### src/rtl/ldm_pkg.sv
// Shared constants and types for the LED dot matrix (LDM) scan controller.
// Holds the matrix geometry and the row-scan FSM state encoding.
package ldm_pkg;

    localparam int unsigned LDM_ROWS   = 16;
    localparam int unsigned LDM_COLS   = 16;
    localparam int unsigned LDM_ADDR_W = 4;

    // Row-scan FSM encoding
    localparam logic [1:0] LDM_ST_BLANK = 2'd0;
    localparam logic [1:0] LDM_ST_LOAD  = 2'd1;
    localparam logic [1:0] LDM_ST_SHOW  = 2'd2;

    typedef enum logic [1:0] {
        StBlank = LDM_ST_BLANK,
        StLoad  = LDM_ST_LOAD,
        StShow  = LDM_ST_SHOW
    } ldm_state_e;

    typedef logic [LDM_COLS-1:0] ldm_row_t;

endpackage

### src/rtl/ldm_prescaler.sv
// Scan-tick prescaler for the LDM controller.
// Divides clk by CLK_DIV to produce a one-cycle scan tick. It also produces
// ldm_clk, which toggles on every tick, giving a period of 2*CLK_DIV clk.
//
// Ports:
//   clk      in   system clock
//   rstn     in   asynchronous active-low reset
//   tick     out  one-cycle strobe, high when the divider reaches CLK_DIV-1
//   ldm_clk  out  registered scan clock toward the matrix drivers
module ldm_prescaler #(
    parameter int unsigned CLK_DIV = 4
) (
    input  logic clk,
    input  logic rstn,
    output logic tick,
    output logic ldm_clk
);

    localparam logic [7:0] DIV_LAST = 8'(CLK_DIV - 1);

    logic [7:0] div_cnt_q, div_cnt_d;
    logic       ldm_clk_q, ldm_clk_d;

    always_comb begin
        tick      = (div_cnt_q == DIV_LAST);
        div_cnt_d = tick ? 8'd0 : div_cnt_q + 8'd1;
        ldm_clk_d = ldm_clk_q ^ tick;
    end

    always_ff @(posedge clk or negedge rstn) begin
        if (!rstn) begin
            div_cnt_q <= 8'd0;
            ldm_clk_q <= 1'b0;
        end else begin
            div_cnt_q <= div_cnt_d;
            ldm_clk_q <= ldm_clk_d;
        end
    end

    assign ldm_clk = ldm_clk_q;

endmodule

### src/rtl/ldm_scan_ctrl.sv
// Row-scan controller for the 16x16 LED dot matrix.
// Keeps a double-buffered frame store: the front buffer is scanned out to the
// matrix, and the back buffer is written by the host. A host swap request is
// honoured only at the frame boundary, so a frame is never torn.
//
// Each row runs BLANK (BLANK_TICKS ticks, enable low) -> LOAD (1 tick, address
// and data latched, enable low) -> SHOW (DWELL_TICKS ticks, enable high).
//
// Ports:
//   clk          in   system clock
//   rstn         in   asynchronous active-low reset
//   wr_en        in   write one back-buffer row this cycle
//   wr_addr      in   row index for the write
//   wr_data      in   column pattern for the write (bit i = column i)
//   swap_req     in   level swap request, held until swap_ack
//   swap_ack     out  one-cycle pulse when the swap is performed
//   ldm_clk      out  scan clock
//   ldm_addr_en  out  row enable, high only while a row is shown
//   ldm_addr     out  current row address
//   ldm_data     out  column data of the current row (front buffer)
//   frame_done   out  one-cycle pulse after row 15 finishes
module ldm_scan_ctrl
    import ldm_pkg::*;
#(
    parameter int unsigned CLK_DIV     = 4,
    parameter int unsigned BLANK_TICKS = 2,
    parameter int unsigned DWELL_TICKS = 8
) (
    input  logic                  clk,
    input  logic                  rstn,
    input  logic                  wr_en,
    input  logic [LDM_ADDR_W-1:0] wr_addr,
    input  logic [LDM_COLS-1:0]   wr_data,
    input  logic                  swap_req,
    output logic                  swap_ack,
    output logic                  ldm_clk,
    output logic                  ldm_addr_en,
    output logic [LDM_ADDR_W-1:0] ldm_addr,
    output logic [LDM_COLS-1:0]   ldm_data,
    output logic                  frame_done
);

    localparam logic [7:0]            BLANK_LAST = 8'(BLANK_TICKS - 1);
    localparam logic [7:0]            DWELL_LAST = 8'(DWELL_TICKS - 1);
    localparam logic [LDM_ADDR_W-1:0] ROW_LAST   = LDM_ADDR_W'(LDM_ROWS - 1);

    logic tick;

    ldm_prescaler #(
        .CLK_DIV (CLK_DIV)
    ) u_prescaler (
        .clk     (clk),
        .rstn    (rstn),
        .tick    (tick),
        .ldm_clk (ldm_clk)
    );

    // Frame store: frame_q[front_q] is displayed, the other buffer is host-writable.
    ldm_row_t frame_q [2][LDM_ROWS];

    ldm_state_e            state_q, state_d;
    logic [7:0]            tick_cnt_q, tick_cnt_d;
    logic [LDM_ADDR_W-1:0] row_q, row_d;
    logic                  front_q, front_d;
    logic                  pending_q, pending_d;
    // armed_q is cleared by an ack and set again once swap_req is seen low,
    // so a request held across an ack cannot trigger a second swap.
    logic                  armed_q, armed_d;
    logic                  addr_en_q, addr_en_d;
    logic [LDM_ADDR_W-1:0] addr_q, addr_d;
    ldm_row_t              data_q, data_d;
    logic                  frame_done_q, frame_done_d;
    logic                  swap_ack_q, swap_ack_d;

    logic                  boundary;
    logic                  req_new;

    always_comb begin
        state_d      = state_q;
        tick_cnt_d   = tick_cnt_q;
        row_d        = row_q;
        front_d      = front_q;
        pending_d    = pending_q;
        armed_d      = armed_q;
        addr_en_d    = addr_en_q;
        addr_d       = addr_q;
        data_d       = data_q;
        frame_done_d = 1'b0;
        swap_ack_d   = 1'b0;
        boundary     = 1'b0;
        req_new      = swap_req & armed_q;

        if (tick) begin
            unique case (state_q)
                StBlank: begin
                    if (tick_cnt_q == BLANK_LAST) begin
                        state_d    = StLoad;
                        tick_cnt_d = 8'd0;
                        // Latch address/data on entry to LOAD so they are stable for
                        // the whole LOAD tick before the enable rises.
                        addr_d     = row_q;
                        data_d     = frame_q[front_q][row_q];
                    end else begin
                        tick_cnt_d = tick_cnt_q + 8'd1;
                    end
                end
                StLoad: begin
                    state_d    = StShow;
                    tick_cnt_d = 8'd0;
                    addr_en_d  = 1'b1;
                end
                StShow: begin
                    if (tick_cnt_q == DWELL_LAST) begin
                        state_d    = StBlank;
                        tick_cnt_d = 8'd0;
                        addr_en_d  = 1'b0;
                        row_d      = row_q + 1'b1;
                        boundary   = (row_q == ROW_LAST);
                    end else begin
                        tick_cnt_d = tick_cnt_q + 8'd1;
                    end
                end
                default: begin
                    state_d    = StBlank;
                    tick_cnt_d = 8'd0;
                end
            endcase
        end

        frame_done_d = boundary;

        if (boundary && (pending_q || req_new)) begin
            front_d    = ~front_q;
            swap_ack_d = 1'b1;
            pending_d  = 1'b0;
            armed_d    = 1'b0;
        end else begin
            if (req_new) begin
                pending_d = 1'b1;
            end
            if (!swap_req) begin
                armed_d = 1'b1;
            end
        end
    end

    always_ff @(posedge clk or negedge rstn) begin
        if (!rstn) begin
            state_q      <= StBlank;
            tick_cnt_q   <= 8'd0;
            row_q        <= '0;
            front_q      <= 1'b0;
            pending_q    <= 1'b0;
            armed_q      <= 1'b1;
            addr_en_q    <= 1'b0;
            addr_q       <= '0;
            data_q       <= '0;
            frame_done_q <= 1'b0;
            swap_ack_q   <= 1'b0;
        end else begin
            state_q      <= state_d;
            tick_cnt_q   <= tick_cnt_d;
            row_q        <= row_d;
            front_q      <= front_d;
            pending_q    <= pending_d;
            armed_q      <= armed_d;
            addr_en_q    <= addr_en_d;
            addr_q       <= addr_d;
            data_q       <= data_d;
            frame_done_q <= frame_done_d;
            swap_ack_q   <= swap_ack_d;
        end
    end

    // Writes use the pre-edge front select, so a write in the swap cycle lands in
    // the buffer that becomes front, and the displayed buffer is never touched.
    always_ff @(posedge clk or negedge rstn) begin
        if (!rstn) begin
            for (int b = 0; b < 2; b++) begin
                for (int r = 0; r < LDM_ROWS; r++) begin
                    frame_q[b][r] <= '0;
                end
            end
        end else if (wr_en) begin
            frame_q[~front_q][wr_addr] <= wr_data;
        end
    end

    assign swap_ack    = swap_ack_q;
    assign ldm_addr_en = addr_en_q;
    assign ldm_addr    = addr_q;
    assign ldm_data    = data_q;
    assign frame_done  = frame_done_q;

endmodule

### config.mk
export PLATFORM = asap7
export DESIGN_NAME = ldm_scan_ctrl
export DESIGN_NICKNAME = d
export VERILOG_FILES = /design/src/rtl/ldm_pkg.sv /design/src/rtl/ldm_prescaler.sv /design/src/rtl/ldm_scan_ctrl.sv
export SDC_FILE = /design/constraint.sdc
export NUM_CORES = 1
export LEC_CHECK = 0
export BUFFER_PORTS_ARGS = -buffer_cell BUFx2_ASAP7_75t_R
export CAP_MARGIN = 15
export CORE_AREA = 1 1 42.1 42.3
export CORNER = TC
export DETAILED_ROUTE_END_ITERATION = 8
export DIE_AREA = 0 0 43.1 43.3
export PLACE_DENSITY_LB_ADDON = 0.3
export SLEW_MARGIN = 15
export SYNTH_ARGS = -nofsm -noshare
export SYNTH_HDL_FRONTEND = slang
export SYNTH_HIERARCHICAL = 1
export SYNTH_MINIMUM_KEEP_SIZE = 0
export SYNTH_SLANG_ARGS = --single-unit
### constraint.sdc
# times in ps, capacitances in fF
create_clock -name clk -period 480 [get_ports clk]
set_input_delay 96 -clock clk [delete_from_list [all_inputs] [get_ports clk]]
set_output_delay 96 -clock clk [all_outputs]
set_load 5 [all_outputs]
Yosys cells after proc, flatten, opt, wreduce, memory -nomap -nowiden
Index checks and enable logic that the tools add are counted.

Output and inout bits: 24. Word-level logic and storage cells: 109. Register bits: 561.

Equality and inequality tests: 9. Bitwise operators: 7. Reductions and logical operators: 11. $add $sub $neg: 3. Muxes and demuxes: 28. $lt $le $gt $ge: 6.

Operators with widths (number): 2-to-1 mux 256 bit (4); bitwise mux 512 bit (1); demux 256 bit (select 1 bit) (1); binary-select mux 16 bit (select 4 bit) (1); demux 16 bit (select 4 bit) (1); 2-to-1 mux 16 bit (3); 2-to-1 mux 8 bit (3); adder 8 x 1 -> 8 bit (second input constant) (2); one-hot mux 8 bit (2 select lines) (1); AND reduction 3 bit (4); greater-or-equal comparator 5 bit (second input constant) (2); inverter 4 -> 5 bit (2); 2-to-1 mux 1 bit (9); == test 8 x 1 -> 1 bit (second input constant) (1); == test 8 x 2 -> 1 bit (second input constant) (1); == test 8 x 3 -> 1 bit (second input constant) (1); one-hot mux 2 bit (3 select lines) (1); less-than comparator 5 x 1 -> 1 bit (second input constant) (1); adder 4 x 1 -> 4 bit (second input constant) (1); == test 4 bit (second input constant) (1); greater-or-equal comparator 2 bit (second input constant) (2); 2-to-1 mux 2 bit (2); inequality test 2 bit (second input constant) (2); inverter 1 -> 2 bit (2); other kinds (12) (15).

Logic depth before layout (Yosys ltp)
Word-level depth: 8. Mapped depth: 9.

Hierarchy
Netlist, hierarchy kept.

By module, submodules not included: ldm_scan_ctrl (cells an instance 2862, area each 414.057 um2, instances 1); ldm_prescaler (cells an instance 30, area each 5.730 um2, instances 1).

Worst setup path after synthesis
No wires, ideal clock.

Path kind: reg2reg. From: register u_prescaler.div_cnt_q[4]. To: register front_q. Data required time: 454.0 ps. Data arrival time: 343.9 ps. Setup slack: 110.1 ps. Stages on the path, launching flop included: 8. Path through: DFFASRHQNx1 AND4x1 AND4x2 BUFx2 NAND2x1 OR5x1 OR5x2 XNOR2x1.

Cells in the longest elaborated chain, start to end: 3.

RTL lines: from (decl) (RTL line ldm_prescaler.sv:21) `logic [7:0] div_cnt_q, div_cnt_d;`; from (signal assigned) (RTL line ldm_prescaler.sv:35) `div_cnt_q <= div_cnt_d;`; == test 8 x 2 -> 1 bit (RTL line ldm_prescaler.sv:25) `tick = (div_cnt_q == DIV_LAST);`; net tick (RTL line ldm_scan_ctrl.sv:47) `logic tick;`; 2-to-1 mux 1 bit (RTL line ldm_scan_ctrl.sv:93) `if (tick) begin`; logical AND 1 bit (RTL line ldm_scan_ctrl.sv:132) `if (boundary && (pending_q || req_new)) begin`; to (signal assigned) (RTL line ldm_scan_ctrl.sv:164) `front_q <= front_d;`; to (decl) (RTL line ldm_scan_ctrl.sv:64) `logic front_q, front_d;`.

The timed path passes the listed nets, and every way through them passes these cells. A chain may end at the register's enable or synchronous reset.

Worst setup path in the final report
From: register front_q. To: register data_q[3] (netlist: ldm_data[3]).

Cells in the longest elaborated chain, start to end: 7.

RTL lines: inverter 1 -> 2 bit (implied by the code) (RTL line ldm_scan_ctrl.sv:102) `data_d = frame_q[front_q][row_q];`; 2-to-1 mux 256 bit (implied by the code) (3 in series) (RTL line ldm_scan_ctrl.sv:102); binary-select mux 16 bit (select 4 bit) (RTL line ldm_scan_ctrl.sv:102); 2-to-1 mux 16 bit (implied by the code) (2 in series) (RTL line ldm_scan_ctrl.sv:102); to (signal assigned) (RTL line ldm_scan_ctrl.sv:169) `data_q <= data_d;`; to (decl) (RTL line ldm_scan_ctrl.sv:71) `ldm_row_t data_q, data_d;`.

Every way passes these cells. The select of a mux whose other input is x is not followed.

==> results.md <==
- Status: complete, no violations
- Core Box Area: 0.00168 mm^2
- Most common cell in the netlist: DFFASRHQNx1
- Register area: about 210 um^2
- Final slew viol count: 0
- Setup Buffers After CTS: 0
- Hold slack: 11.2 ps
- Crit path max-delay cell type: DFFASRHQNx1
- DIE HEIGHT: 43.3 um
- Placed cell areas: about 450 um^2
- Fin area: 462 um^2
- Post-layout util: 0.274
- Syn Std Cell Area: 420 um^2
- Fillers: 7401
- Min Tclk post-route: 417 ps
- RSZ-0062 raised after global routing: no
- CP cell instances: INVx5 -> BUFx10 -> BUFx6f -> NAND2x1 -> AO33x2 -> OR3x1 -> AO22x1 -> AO21x1
- Crit share post-route: 0.868
- Slew HR: 0.254
- Synth Instances: about 2900
- Post-CTS Hold Buffers: 0
- Post-cts resize count: 0
- Rows: 152
- Worst-path clk slew: 18 ps
- Wire length of the first global-routing pass: around 15000 um
- Pwr dens: 6470 mW/mm^2
- # nets final: 3375
- CTS tree: built
- Maximum fanout along the worst path: between 40 and 50
- Vias in the first global route: 23900
- Max incr delay on CP: a little over 90 ps
- CP delay by family, top: buffers and inverters
- Async SR Flop Fraction: 1.00
- Initial Util: 0.249
- GPL Wtd Cong: 0.552
- Wire per inst: 2.85 um
- Layout Area Growth over Synthesis: 10.1%
- Die area: 0.00187 mm^2
- Total CTS buffers: 34
- DR vias/cell: 7.53
- Yosys top cell area share: 0.507
- Ys flop type: DFFASRHQNx1
- CTS Buffer Depth: 3
- Drt pass-1 iters: 4
- Crit path required time: roughly 570 ps
- # DRC: 0
- CP startpoint kind: flop
- Multi-input logic area: 179 um^2
- Skew-Pair Late Insertion Delay: 98 ps
- Skew final: 10.4 ps
- Die width: about 43 um
- I/O Buffers: 47
- Post-synthesis sequential area ratio: 0.507
- Total gr overflow: 0
- Synth area leaders: DFFASRHQNx1 (51%), AO21x1 (11%), NOR2x1 (8.9%), NAND2x1 (6.1%), OA211x2 (4.8%)
- Final wirelength: 10700 um
- # clock sinks: around 560
- Worst vdd ir: about 0.0026 V
- WP buf/inv: 3
- DRT antenna net count: 0
- Crit. End Element: flop
- Yosys warnings: 33
- Worst Setup Path Type: flop to flop
- Pre-CTS setup slack: 88.5 ps
- Worst slew pin tran: around 240 ps
- Post-DP HPWL: 6480 um
- Cell taking the most area after synthesis: DFFASRHQNx1
- Setup ws final: 63.4 ps
- Cell variety after synth: 40
- Share of layout cells above drive strength 1: 0.197
- Maxcap violations: 0
- Pleak: about 370 nW
- Drt first-iter violations: 720
- Fin Setup TNS: 0 ps
- Avg Cell Area, Syn: 0.145 um^2
- IO Pins: 48
- CTS root buffer: BUFx8
- Pin count of the biggest net entering global routing: 85
- Antenna cells: 0
- GRT Resource Usage Total: 0.0672
- WP data arrival: 506 ps
- DR vias: between 20000 and 30000
- Hold Crit Class: primary input to flop
- # setup viols final: 0
- Final hold viol count: 0
- Depth of the CTS H-tree: 2
- Synth cell count leaders: DFFASRHQNx1 (561), AO21x1 (523), NOR2x1 (425)
- Register bit total from synthesis: 561
- Peak Freq: 2400 MHz
==> placed cells by master, fill, tap and decap left out, types with 6 or more instances in the layout <==
cell           n
OR4x1         22
INVx1        183
NAND2x1      293
AND4x1        10
BUFx8         10
BUFx6f        25
BUFx3         42
AND3x1        25
AO21x1       523
BUFx2         49
NOR2x1       425
TIEHIx1      561
OR2x2         23
XOR2x2         6
BUFx10        11
AND2x2        88
DFFASRHQNx1  561
OA21x2       157
OAI21x1       20
AO33x2        11
BUFx16f       32
OR3x1         30
AND4x2         6
AOI21x1       13
AO221x1       17
OA211x2      171
INVx3          6
AO22x1        11
AOI22x1       10
==> layout make-up <==
type,instances,share of cell area
clock inverter,12,0.00249
inverter,186,0.0179
timing repair buffer,119,0.0257
sequential,561,0.460
clock buffer,50,0.0287
tap,381,0.0240
multi-input combinational,1888,0.388
tie,561,0.0531
==> layer usage <==
layer / up-vias / GRT usage / wire, um
M6: 0 / 0 / 0
M5: 0 / 0.00762 / 146
M1: 9980 / - / -
M3: 1299 / 0.136 / 5200
M7: - / 0 / 0
M2: 16900 / 0.173 / 4670
M4: 108 / 0.00989 / 695
==> power by group <==
part | switching, mW | internal, mW
Sequential | 0.114 | 1.39
Combinational | 0.187 | 0.183
Clock | 0.528 | 0.592
==> cells by family (layout without fill, tap and decap cells) <==
logic type      after synthesis  after routing  synth area share
simple gates                941            941             0.201
other cells                   2            561          0.000208
xor+xnor                     12             12           0.00462
compound gates              935            935             0.221
flops                       561            561             0.507
buf+inv                     441            367            0.0661
==> registers in the layout, indices dropped and copies added, names as in the netlist, 2 cells and up <==
| name | cells |
|---|---|
| state_q | 2 |
| ldm_data | 16 |
| ldm_addr | 4 |
| frame_q | 512 |
| u_prescaler/div_cnt_q | 8 |
| tick_cnt_q | 8 |
| row_q | 4 |
==> stage by stage <==
stage / cells / power (mW)
finish: 3758 / 2.99
global route: 3758 / 3.08
CTS: 3758 / 3.01
detailed placement: 3696 / 1.90
global placement: 3696 / 1.90
floorplan: 3451 / 1.83
==> worst paths after layout <==
| check | start | to | slack, ps | cells after the start |
|---|---|---|---|---|
| hold / removal | swap_req | armed_q | 11 | 2 |
| setup reg to reg | front_q | ldm_data[3] | 63 | 8 |
| min in group asynchronous | rstn | frame_q[0] | 18 | 1 |
| max in group asynchronous | rstn | frame_q[415] | 295 | 2 |
| hold reg to reg | armed_q | armed_q | 57 | 1 |
| setup / recovery | front_q | ldm_data[3] | 63 | 8 |
Note: power is estimated with default switching activity, not from simulation.
